$ cat config.mk
export PLATFORM = ihp-sg13g2
export DESIGN_NAME = imu_ram_writer
export DESIGN_NICKNAME = d
export VERILOG_FILES = /design/src/rtl/imu_ram_writer.sv
export SDC_FILE = /design/constraint.sdc
export NUM_CORES = 1
export LEC_CHECK = 0
export BUFFER_PORTS_ARGS = -buffer_cell sg13g2_buf_2
export CORE_UTILIZATION = 35
export DETAILED_ROUTE_END_ITERATION = 8
export PLACE_DENSITY = 0.58
export RECOVER_POWER = 25
export SYNTH_ARGS = -nofsm -noshare
export SYNTH_HDL_FRONTEND = slang
export SYNTH_SLANG_ARGS = --single-unit
export TNS_END_PERCENT = 1
$ cat constraint.sdc
create_clock -name c -period 1.7 [get_ports c]
set_input_delay 0.34 -clock c [delete_from_list [all_inputs] [get_ports c]]
set_output_delay 0.34 -clock c [all_outputs]
set_load 0.02 [all_outputs]
$ cat src/rtl/imu_ram_writer.sv
// Packs IMU sample frames from a valid/ready word stream into a circular buffer of RAM slots
// and shares the single RAM port with host word reads. The stream has priority; a starved host forces a stall.
//
// state | meaning
// IDLE  | between frames, word_idx == 0
// FILL  | writing words of the current frame into head_slot
// DROP  | frame overran its slot; beats accepted but discarded up to s_last
module imu_ram_writer #(
    parameter int WORDS_PER_SAMPLE = 8,
    parameter int NUM_SLOTS        = 32,
    parameter int STARVE_LIM       = 4
) (
    input  logic                          c,
    input  logic                          rst,
    input  logic [31:0]                   s_d,
    input  logic                          s_valid,
    input  logic                          s_last,
    output logic                          s_ready,
    output logic [7:0]                    ram_addr,
    output logic                          ram_wr,
    output logic [31:0]                   ram_d,
    input  logic [31:0]                   ram_q,
    input  logic                          host_rd_req,
    input  logic [7:0]                    host_rd_addr,
    output logic                          host_rd_busy,
    output logic [31:0]                   host_rd_data,
    output logic                          host_rd_valid,
    output logic [$clog2(NUM_SLOTS)-1:0]  head_slot,
    output logic [15:0]                   sample_cnt,
    output logic                          sample_done,
    output logic                          frame_err
);

    localparam int IW = $clog2(WORDS_PER_SAMPLE);
    localparam int SW = $clog2(NUM_SLOTS);
    localparam int CW = $clog2(STARVE_LIM + 1);

    typedef enum logic [1:0] {IDLE, FILL, DROP} state_t;

    state_t          state, state_nxt;
    logic [IW-1:0]   word_idx;
    logic [SW+IW-1:0] wr_addr;
    logic            beat, grant, last_word;
    logic            wr_en, commit, frame_bad;
    logic            host_pend, host_g1;
    logic [7:0]      host_addr;
    logic [CW-1:0]   starve_cnt;

    assign beat         = s_valid & s_ready;
    assign grant        = host_pend & ~beat;
    assign last_word    = (word_idx == IW'(WORDS_PER_SAMPLE - 1));
    assign wr_addr      = {head_slot, word_idx};
    assign host_rd_busy = host_pend | host_g1;

    always_ff @(posedge c) begin
        if (rst) state <= IDLE;
        else     state <= state_nxt;
    end

    always_comb begin
        state_nxt = state;
        case (state)
            IDLE, FILL: begin
                if (beat) begin
                    if (s_last)         state_nxt = IDLE;
                    else if (last_word) state_nxt = DROP;
                    else                state_nxt = FILL;
                end
            end
            DROP:    if (beat && s_last) state_nxt = IDLE;
            default: state_nxt = IDLE;
        endcase
    end

    always_comb begin
        wr_en     = beat && (state != DROP);
        commit    = wr_en && s_last && last_word;
        frame_bad = beat && s_last && ((state == DROP) || !last_word);
        ram_wr    = wr_en;
        ram_d     = wr_en ? s_d : 32'd0;
        ram_addr  = grant ? host_addr : 8'(wr_addr);
    end

    always_ff @(posedge c) begin
        if (rst) begin
            word_idx      <= '0;
            head_slot     <= '0;
            sample_cnt    <= '0;
            sample_done   <= 1'b0;
            frame_err     <= 1'b0;
            s_ready       <= 1'b0;
            host_pend     <= 1'b0;
            host_g1       <= 1'b0;
            host_addr     <= '0;
            host_rd_data  <= '0;
            host_rd_valid <= 1'b0;
            starve_cnt    <= '0;
        end else begin
            sample_done <= commit;
            frame_err   <= frame_bad;

            // In DROP the index parks at the last word until s_last closes the frame.
            if (beat) begin
                if (s_last)
                    word_idx <= '0;
                else if ((state != DROP) && !last_word)
                    word_idx <= word_idx + 1'b1;
            end

            if (commit) begin
                head_slot  <= head_slot + 1'b1;
                sample_cnt <= sample_cnt + 16'd1;
            end

            if (host_rd_req && !host_rd_busy) begin
                host_pend <= 1'b1;
                host_addr <= host_rd_addr;
            end else if (grant) begin
                host_pend <= 1'b0;
            end

            host_g1       <= grant;
            host_rd_valid <= host_g1;
            if (host_g1)
                host_rd_data <= ram_q;

            if (host_pend && !grant) starve_cnt <= starve_cnt + 1'b1;
            else                     starve_cnt <= '0;

            // The stall cycle has no beat, so the pending read is granted in it.
            s_ready <= !(host_pend && !grant && (starve_cnt == CW'(STARVE_LIM - 1)));
        end
    end

endmodule

# [Word level (Yosys, flattened, before mapping)]
# Cells that the tools add are included.
[totals] regBits=75 in_bits=77 output_inout_bits=99 word_cells=61
[classes] add_sub_neg=4 n_eq_ne=7 mux=11 bitwise_logic=5 n_reduce_logical=21
[op_table] operator="$mux 32" n=1
[op_table] operator="$add 16x1->16 const B" n=1
[op_table] operator="$logic_and 1x1->1" n=9
[op_table] operator="$mux 2" n=4
[op_table] operator="$mux 8" n=1
[op_table] operator="$add 3x1->3 const B" n=2
[op_table] operator="$mux 3" n=2
[op_table] operator="$ne 2x2->1 const B" n=3
[op_table] operator="$add 5x1->5 const B" n=1
[op_table] operator="$logic_not 1->1" n=4
[op_table] operator="$pmux 2 s2" n=1
[op_table] operator="$reduce_and 2->1" n=2
[op_table] operator="$reduce_bool 2->1" n=2
[op_table] operator="$reduce_or 2->1" n=2
[op_table] operator="$eq 3x2->1 const B" n=1
[op_table] operator="$eq 3x3->1 const B" n=1
[op_table] operator="$and 1x1->1" n=2
[op_table] operator="$eq 2x1->1 const B" n=1
[op_table] operator="$eq 2x2->1 const B" n=1
[op_table] operator="$logic_not 2->1" n=1
[op_table] operator="$mux 1" n=2
[op_table] operator="$not 1->1" n=2
[op_table] operator="$logic_or 1x1->1" n=1
[op_table] operator="$or 1x1->1" n=1

# [Longest topological paths before layout]
# Gate-level depths: netlist of the first run.
[depth] word_depth=7 ltp_mapped=6 depth_no_buf=4

# [Worst setup path before layout of the first run]
# OpenSTA, ideal clock, no wires.
[synth_path] kind="input to output" start="in s_valid" end="out ram_d[22]" t_arrival_ps=1066 t_required_ps=1360 path_slack_ps=294 cell_stages=4 path_cell_list="nand2_1 nor2_1 buf_1 and2_1"
[synth_between] elab_chain_len=3
[synth_rtl] element="from (decl)" line_no="16" rtl="input logic s_valid,"
[synth_rtl] element="$and 1x1->1" line_no="49" rtl="assign beat = s_valid & s_ready;"
[synth_rtl] element="$logic_and 1x1->1" line_no="76" rtl="wr_en = beat && (state != DROP);"
[synth_rtl] element="via ram_wr" line_no="20" rtl="output logic ram_wr,"
[synth_rtl] element="$mux 32" line_no="80" rtl="ram_d = wr_en ? s_d : 32'd0;"
[synth_rtl] element="to (decl)" line_no="21" rtl="output logic [31:0] ram_d,"
# The timed path passes the listed nets, and every way through them passes these cells.

# [Worst setup path in the final report of the first run]
[layout_path] start="reg s_ready" end="out ram_addr[7]"
[layout_between] elab_chain_len=4
[layout_rtl] element="from (decl)" line_no="18" rtl="output logic s_ready,"
[layout_rtl] element="from (signal assigned)" line_no="131" rtl="s_ready <= !(host_pend && !grant && (starve_cnt == CW'(STARVE_LIM - 1)));"
[layout_rtl] element="$and 1x1->1" line_no="49"
[layout_rtl] element="$not 1->1" line_no="50" rtl="assign grant = host_pend & ~beat;"
[layout_rtl] element="$and 1x1->1" line_no="50"
[layout_rtl] element="$mux 8" line_no="81" rtl="ram_addr = grant ? host_addr : 8'(wr_addr);"
[layout_rtl] element="to (decl)" line_no="19" rtl="output logic [7:0] ram_addr,"
# No other way between the ends.

==> impl_metrics.py, run 1 <==
metrics = {
    "floorplanning": {
        "taps": 0,
        "die-area_sq_um": 30000,
        "coreArea_sq_um": 18700,
        "fp.dieW_microns": 173,
        "start_util_pct": 35.7,
        "ios": 176,
        "rows": 36,
        "die_h_microns": 173,
    },
    "run": {
        "cap_violations": 0,
    },
    "global_route": {
        "antenna_found_initial": 0,
        "grt.overflow.total": 0,
        "grt_pass1_vias": 3471,
        "grt_pass1_wl_mm": 23.4,
        "grt_max_degree": 17,
        "grt_usage_pct": 6.91,
    },
    "worst_hold_path": {
        "hp-class": "in2reg",
    },
    "placement": {
        "place_hpwl_mm": 12.9,
        "io_buffers": 175,
        "post_dp_cell_area_sq_um": 8940,
        "gp_congestion": 0.573,
    },
    "cts": {
        "cts.sinks": 75,
        "cts_tree": "built",
        "cts.clk_slew.worst_paths_ns": 0.03,
        "clk_latency_ns": 0.34,
        "cts-root-buf": "buf_4",
        "numCtsBuffers": 17,
        "clockBufferDepth": 2,
        "cts.htree.levels": 4,
    },
    "synth": {
        "yosysMostFrequentCell": "dfrbpq_1",
        "yosys.cell_types.count": 27,
        "ys_seq_area_share_pct": 54.9,
        "synth_seq_cells": 75,
        "syn_area_sq_um": 6700,
        "synth_cells": 399,
        "synth_top_area_share_pct": 54.9,
        "synthFlopType": "dfrbpq_1",
        "post_synth_main_area_contributors": "dfrbpq_1 55%, a21oi_1 6.6%, nand2_1 6.6%",
        "avgSynthCellArea_sq_um": 16.8,
        "ys_warn_count": 1,
        "synth_common_cells": "75 x dfrbpq_1, 61 x nand2_1, 49 x a21oi_1",
        "yosysTopAreaCell": "dfrbpq_1",
    },
    "cells_and_area": {
        "diodes": 0,
        "drive_above_1_share_pct": 26.9,
        "syn2layout_area_growth_pct": 40.2,
        "regArea_sq_um": 3670,
        "nNetsFinal": 766,
        "postLayoutCoreUtil_pct": 50.1,
        "multi_input_area_sq_um": 2760,
        "design_area_sq_um": 9390,
        "nFillCells": 1155,
    },
    "sta": {
        "period_share_pct": 92.5,
        "max_freq_mhz": 636,
        "relSlewSlack_pct": 87.5,
        "rsz0062_at_grt": "false",
        "holdWs_ns": 0.169,
        "setup_viol": 0,
        "fanout_violations": 1,
        "slew_viol_final": 0,
        "tightestPinTransition_ns": 0.313,
        "hold_violations": 0,
        "period_needed_ns": 1.57,
        "fin_tns_setup_ns": 0,
        "skew_ns": 0.00965,
    },
    "detailed_routing": {
        "drt_iter0_markers": 106,
        "drc": 0,
        "wl_mm": 15.5,
        "post_drt_via_cell_ratio": 4.84,
        "vias": 3350,
        "antenna_left": 0,
        "post_drt_wl_per_cell_microns": 22.3,
        "drt_first_pass_iters": 4,
    },
    "setup_path": {
        "crit_fanout": 6,
        "cpMaxStageDelayCell": "dfrbpq_1",
        "slowest_delay_ns": 0.20,
        "cp-start-kind": "flip-flop",
        "critical_path_buf_inv_count": 2,
        "path_cells": "nand2_2, nand2_1, buf_2, mux2_1, buf_2",
        "crit_top_cell": "buf_2",
        "worst_ep_required_time_ns": 1.36,
        "cp-end-kind": "output pin",
        "path_class": "reg2out",
        "critPathTopFamily": "simple AND/OR/NAND/NOR gates",
        "arrival_ns": 1.23,
    },
    "pwr": {
        "leakage_nw": 622,
        "power_density_nw_per_um2": 418,
        "peakVddDrop_v": 0.00481,
    },
    "run_status": {
        "violations": "max-fanout violations",
        "status": "finished, violations left",
    },
}
-- metrics by stage --
step | worst slack [ns] | power [mW] | cells
floorplan | 0.294 | 2.62 | 473
global placement | 0.142 | 2.76 | 663
detailed placement | 0.0826 | 2.76 | 663
CTS | 0.0190 | 3.96 | 685
global route | 0.0170 | 4.06 | 692
finish | 0.127 | 3.93 | 692
-- logic make-up after synthesis --
family                    after synthesis  share of synthesized area (%)
buffers and inverters                  34                           3.85
xor gates and xnor gates                8                           1.73
other                                   1                          0.108
muxes                                  19                           5.15
DFF                                    75                           54.9
AOI/OAI and AO/OA                      55                           7.48
and+or+nand+nor                       207                           26.8
-- cell type report --
type	instances	share of cell area, %
tie	75	5.80
sequential	75	39.1
multi-input combinational	289	29.4
clock buffer	17	4.17
clock inverter	5	0.290
timing repair buffer	223	20.7
inverter	8	0.464
-- power breakdown --
group | switching (mW) | internal [mW]
Clock | 0.470 | 0.718
Combinational | 0.153 | 0.132
Sequential | 0.0153 | 2.44
Total | 0.639 | 3.29
-- path summary, 6_finish.rpt --
kind,end,cells past startpoint,startpoint,slack (ns)
max,ram_addr[7],5,s_ready,0.13
min,host_addr[7],3,host_rd_addr[7],0.17
max reg2reg,sample_cnt[3],6,word_idx[1],0.41
min reg2reg,state[0],1,state[1],0.29
-- metal layers --
metal   vias to the layer above  GRT usage, %  wire length [microns]
Metal5                        -             0                      0
Metal3                       24          11.3                   7110
Metal2                     1448          17.1                   8250
Metal4                        0             0                    102
Metal1                     1878             -                      -
-- registers in the layout, summed over array words and instances, names as in the netlist --
register	flops
frame_err	1
head_slot	5
host_addr	8
host_g1	1
host_pend	1
host_rd_data	32
host_rd_valid	1
s_ready	1
sample_cnt	16
sample_done	1
starve_cnt	3
state	2
word_idx	3
-- tightest hold or removal path, cell delays in order --
cell,delay (ns)
buf_2,0.06
nand2_1,0.03
a21oi_1,0.05
-- timing repair --
item / 4_1_cts / 5_1_grt
hold buffers: 0 / 0
pin swaps: 0 / 1
cloned: 0 / 0
setup endpoints to repair: 9 / 11
gates resized for setup: 2 / 1
setup buffers: 0 / 7
-- cells in the final DEF, fill, tap and decap left out --
master    netlist  routed
dfrbpq_1       75      75
nor4_1          5       5
buf_4           1       1
o21ai_1         5       5
buf_2           1     162
inv_1           8      13
nor2b_2         1       1
nand3_1         8       8
nor2_1         27      26
or2_1           1       1
nor2b_1        10      10
nand2b_1       34      34
nor2_2          0       1
and4_1          1       1
xnor2_1         6       6
nor3_1         11      11
a22oi_1         1       1
tiehi           1      75
buf_8           1      18
nand2_2         0       1
mux2_1         19      19
and2_1         35      35
or3_1           7       7
nand4_1         4       4
nor4_2          2       2
a21oi_1        49      49
buf_1          23      59
xor2_1          2       2
nand2_1        61      60
No activity file was read; power rests on OpenSTA's default activity.
==> run 2, diff against run 1 <==
- MAX_ROUTING_LAYER: unset -> Metal4
==> run 2 against run 1 <==
  * The flow still finishes with violations (max-fanout violations)
  * Sequential power barely moved
  * Register-to-register slack hardly changed
  * Clock power is essentially flat
  * Setup slack gained 0.00061 ns
  * Sequential share of layout area unchanged
  * Utilization stayed put
  * Die area did not move
  * Cell count stayed put
  * Count of clock-buffer cells in the layout is the same
==> impl_metrics.py, run 2 (synthesis results as in run 1) <==
metrics = {
    "run_status": {
        "status": "finished, violations left",
        "violations": "max-fanout violations",
    },
    "sta": {
        "period_needed_ns": 1.57,
        "tightestPinTransition_ns": 0.312,
        "fin_ws_ns": 0.128,
        "rsz0062_at_grt": "false",
        "skew_ns": 0.00971,
        "fanout_violations": 1,
        "relSlewSlack_pct": 87.6,
        "slew_viol_final": 0,
        "fin_tns_setup_ns": 0,
        "max_freq_mhz": 636,
        "period_share_pct": 92.5,
        "holdWs_ns": 0.168,
        "hold_violations": 0,
        "setup_viol": 0,
    },
    "pwr": {
        "peakVddDrop_v": 0.00481,
        "power_density_nw_per_um2": 418,
        "leakage_nw": 622,
    },
    "cts": {
        "numCtsBuffers": 17,
        "clockBufferDepth": 2,
        "cts.sinks": 75,
        "cts-root-buf": "buf_4",
        "clk_latency_ns": 0.34,
        "cts_tree": "built",
        "cts.htree.levels": 4,
        "ctsHoldBuffers": 0,
        "cts.clk_slew.worst_paths_ns": 0.03,
    },
    "setup_path": {
        "cp-start-kind": "flip-flop",
        "cpMaxStageDelayCell": "dfrbpq_1",
        "cp-end-kind": "output pin",
        "arrival_ns": 1.23,
        "path_cells": "nand2_2, nand2_1, buf_2, mux2_1, buf_2",
        "slowest_delay_ns": 0.20,
        "worst_ep_required_time_ns": 1.36,
        "crit_fanout": 6,
        "path_class": "reg2out",
        "crit_top_cell": "buf_2",
    },
    "global_route": {
        "grt_pass1_vias": 3495,
        "grt_pass1_wl_mm": 23.4,
        "antenna_found_initial": 0,
        "grt_usage_pct": 9.61,
        "grt_max_degree": 17,
        "grt.overflow.total": 0,
    },
    "worst_hold_path": {
        "hp-class": "in2reg",
    },
    "detailed_routing": {
        "post_drt_via_cell_ratio": 4.84,
        "metal4_length_microns": 95,
        "post_drt_wl_per_cell_microns": 22.3,
        "wl_metal2_mm": 8.19,
        "antenna_left": 0,
        "metal3_length_mm": 7.18,
        "drt_iter0_markers": 108,
        "vias": 3347,
        "drt_first_pass_iters": 4,
        "wl_mm": 15.5,
        "drc": 0,
    },
    "cells_and_area": {
        "nFillCells": 1155,
        "instances_no_fill": 692,
        "regMostFlops": "host_rd_data",
        "syn2layout_area_growth_pct": 40.2,
        "postLayoutCoreUtil_pct": 50.1,
        "layout_commonest_cell": "buf_2",
        "final_cell_mix": "162 x buf_2, 75 x dfrbpq_1, 75 x tiehi",
        "largest_reg_flops": 32,
        "nNetsFinal": 766,
        "multi_input_area_sq_um": 2760,
        "regArea_sq_um": 3670,
        "largestRegisters": "host_rd_data x32, sample_cnt x16, host_addr x8",
        "diodes": 0,
        "drive_above_1_share_pct": 26.9,
    },
    "floorplanning": {
        "rows": 36,
        "taps": 0,
        "fp.dieW_microns": 173,
        "die_h_microns": 173,
        "die-area_sq_um": 30000,
        "coreArea_sq_um": 18700,
        "start_util_pct": 35.7,
        "ios": 176,
    },
    "placement": {
        "dp_cells": 663,
        "place_hpwl_mm": 12.9,
        "io_buffers": 175,
        "gp_congestion": 0.720,
        "post-place-ws_ns": 0.0826,
    },
    "run": {
        "cap_violations": 0,
    },
}
## run 2: timing repair
action / in CTS / in global routing
setup endpoints to repair: 9 / 11
cloned: 0 / 0
resized for setup: 2 / 1
setup buffers: 0 / 7
pin swaps: 0 / 1
## run 2: worst paths after layout
kind | to | slack (ns) | startpoint | cells past startpoint
worst min-delay path | host_addr[7] | 0.17 | host_rd_addr[7] | 3
worst max-delay path | ram_addr[7] | 0.13 | s_ready | 5
worst min register to register | state[0] | 0.29 | state[1] | 1
worst max register to register | sample_cnt[3] | 0.41 | word_idx[1] | 6
## run 2: report_power, final
| part | internal [mW] | switching (mW) |
|---|---|---|
| clock network | 0.718 | 0.471 |
| logic | 0.132 | 0.153 |
| registers | 2.44 | 0.0154 |
## run 2: cell type report
| type | count | area share [%] |
|---|---|---|
| Sequential cell | 75 | 39.1 |
| Multi-Input combinational cell | 289 | 29.4 |
| Timing Repair Buffer | 223 | 20.7 |
| Tie cell | 75 | 5.80 |
| Clock buffer | 17 | 4.17 |
| Inverter | 8 | 0.464 |
| Clock inverter | 5 | 0.290 |
## run 2: per-layer routing
layer | GRT usage (%) | part of all wire, % | vias up
Metal2 | 17.1 | 53 | 1448
Metal4 | 0 | 0.61 | 0
Metal5 | - | 0 | -
Metal3 | 11.3 | 46 | 20
Metal1 | - | - | 1879
## run 2: critical path: cells and delay by family, from the launching register on
kind          cells  cell delay, ns
simple gates      2            0.26
buf+inv           2            0.25
flops             1            0.20
mux               1            0.18
## run 2: stage by stage
step / power [mW] / cell area, sq um
after floorplan: 2.62 / 7230
after global placement: 2.76 / 8940
after detailed placement: 2.76 / 8940
after CTS: 3.96 / 9360
after global routing: 4.06 / 9390
final: 3.93 / 9390
==> run 3, diff against run 2 <==
- CORE_ASPECT_RATIO: unset -> 1.25
- SLEW_MARGIN: unset -> 10
==> run 3 against run 2 <==
  * The flow still finishes with violations (max-fanout violations)
  * Utilization grew 1.6 points
  * Clock power grew 68%
  * Via count shrank 0.30%
  * Sequential share of layout area shrank 1.0 points
  * Design area grew 2.7%
  * Fmax grew 1.6%
  * Critical path depth is the same
  * Critical endpoint is now ram_addr[4]
  * Largest power group unchanged
==> impl_metrics.py, run 3 (synthesis results as in run 1) <==
metrics = {
    "run_status": {
        "status": "finished, violations left",
        "violations": "max-fanout violations",
    },
    "sta": {
        "fin_tns_setup_ns": 0,
        "relSlewSlack_pct": 87.8,
        "skew_ns": 0.00582,
        "rsz0062_at_grt": "false",
        "fanout_violations": 1,
        "hold_violations": 0,
        "slew_viol_final": 0,
        "tightestPinTransition_ns": 0.305,
        "max_freq_mhz": 646,
        "period_share_pct": 91.1,
        "period_needed_ns": 1.55,
        "setup_viol": 0,
    },
    "setup_path": {
        "cp-end-kind": "output pin",
        "crit_start": "s_ready",
        "arrival_ns": 1.21,
        "crit_top_cell": "nand2_1",
        "path_cells": "nand2_1, nand2_1, buf_8, mux2_1, buf_2",
        "path_class": "reg2out",
        "cpMaxStageDelayCell": "dfrbpq_1",
        "cp-start-kind": "flip-flop",
        "timing.rr.start": "word_idx[0]",
        "worst-r2r-cell-count": 5,
        "crit_path_end": "ram_addr[4]",
        "worst_ep_required_time_ns": 1.36,
        "worstSetupPathDepth": 5,
        "critPathTopFamily": "simple AND/OR/NAND/NOR gates",
        "slowest_delay_ns": 0.19,
        "crit_fanout": 6,
        "reg2reg_to": "sample_cnt[10]",
        "regToRegSetupSlack_ns": 0.33,
        "critical_path_buf_inv_count": 2,
    },
    "detailed_routing": {
        "antenna_left": 0,
        "drc": 0,
        "drt_iter0_markers": 138,
        "drt_first_pass_iters": 4,
        "vias": 3337,
        "metal4_length_microns": 128,
        "wl_metal2_mm": 8.12,
        "post_drt_via_cell_ratio": 4.91,
        "metal3_length_mm": 7.77,
        "wl_mm": 16.0,
        "post_drt_wl_per_cell_microns": 23.6,
    },
    "placement": {
        "place_hpwl_mm": 13.3,
        "io_buffers": 175,
        "gp_congestion": 0.832,
        "dp_cells": 657,
    },
    "cells_and_area": {
        "drive_above_1_share_pct": 27.8,
        "layout_commonest_cell": "buf_2",
        "regMostFlops": "host_rd_data",
        "largestRegisters": "host_rd_data x32, sample_cnt x16, host_addr x8",
        "final_cell_mix": "167 x buf_2, 75 x dfrbpq_1, 75 x tiehi",
        "nNetsFinal": 753,
        "syn2layout_area_growth_pct": 44.0,
        "largest_reg_flops": 32,
        "instances_no_fill": 679,
        "nFillCells": 1104,
        "diodes": 0,
    },
    "pwr": {
        "p_switching_mw": 0.750,
        "power_frac_clock_pct": 42.2,
        "power_density_nw_per_um2": 491,
        "pwr-share-comb_pct": 6.0,
        "seqPwrFrac_pct": 51.8,
        "leakage_nw": 616,
        "peakVddDrop_v": 0.0437,
        "swShare_pct": 15.9,
        "p_int_mw": 3.98,
    },
    "global_route": {
        "grt_pass1_wl_mm": 24.6,
        "grt_usage_pct": 10.2,
        "grt.overflow.total": 0,
        "grt_max_degree": 17,
        "antenna_found_initial": 0,
        "grt_pass1_vias": 3640,
    },
    "floorplanning": {
        "rows": 40,
        "ios": 176,
        "start_util_pct": 35.9,
        "fp.dieW_microns": 159,
        "die_h_microns": 190,
        "coreArea_sq_um": 18700,
        "die-area_sq_um": 30100,
        "taps": 0,
    },
    "cts": {
        "clockBufferDepth": 2,
        "cts-root-buf": "buf_8",
        "cts.clk_slew.worst_paths_ns": 0.03,
        "cts.htree.levels": 4,
        "numCtsBuffers": 17,
        "clk_latency_ns": 0.29,
        "cts.sinks": 75,
        "cts_tree": "built",
    },
    "worst_hold_path": {
        "hp-class": "in2reg",
    },
    "run": {
        "cap_violations": 0,
    },
}
run 3: how the worst min path moves through the flow:
stage                     from         endpoint  slack (ns)  cells after the start
2_1_floorplan         state[1]         state[0]        0.26                      1
3_3_place_gp          state[1]         state[0]        0.27                      1
3_5_place_dp          state[1]         state[0]        0.27                      1
4_1_cts               ram_q[0]  host_rd_data[0]        0.20                      3
5_1_grt               ram_q[8]  host_rd_data[8]        0.20                      3
6_report       host_rd_addr[2]     host_addr[2]        0.22                      3
run 3: layout make-up:
class / count / area (sq um) / area share, %
repair buffers: 210 / 1840 / 19.1
multi-input cells: 289 / 2760 / 28.6
flip-flops and latches: 75 / 3670 / 38.1
clock buffers: 17 / 749 / 7.77
inverters: 8 / 43.5 / 0.452
clock inverters: 5 / 27.2 / 0.282
tie cells: 75 / 544 / 5.65
run 3: metal layers:
layer / vias to the layer above / global-route usage (%) / share of wire [%]
Metal5: - / - / 0
Metal4: 0 / 0 / 0.80
Metal3: 21 / 12.6 / 49
Metal2: 1462 / 17.1 / 51
Metal1: 1854 / - / -
run 3: timing repair:
action	in CTS	in global routing
gates resized for setup	0	1
endpoints found under the setup margin	0	29
hold buffers	0	0
setup buffers	0	0
run 3: through the flow:
step | hold WS [ns] | worst slack, ns | total power [mW] | util [%] | cell area (sq um)
6_report | 0.221 | 0.152 | 4.73 | 51.7 | 9640
5_1_grt | 0.198 | 0.0539 | 4.89 | 51.7 | 9640
4_1_cts | 0.197 | 0.0425 | 4.78 | 51.8 | 9660
3_5_place_dp | 0.273 | 0.141 | 2.76 | 47.6 | 8890
3_3_place_gp | 0.273 | 0.149 | 2.76 | 47.6 | 8890
2_1_floorplan | 0.262 | 0.294 | 2.62 | - | 7230
run 3: power by group through the flow:
stage          logic (mW)  clock network [mW]  registers [mW]
2_1_floorplan       0.135                   0            2.48
4_1_cts             0.287                2.04            2.45
3_3_place_gp        0.283                   0            2.47
5_1_grt             0.314                2.12            2.46
6_report            0.284                2.00            2.45
3_5_place_dp        0.286                   0            2.48
run 3: worst register-to-register path, delay by kind of cell (launching register included):
kind	cells	stage delay, ns
AND/OR/NAND/NOR	3	0.64
flip-flops	1	0.25
multiplexers	1	0.19
buffers and inverters	1	0.18
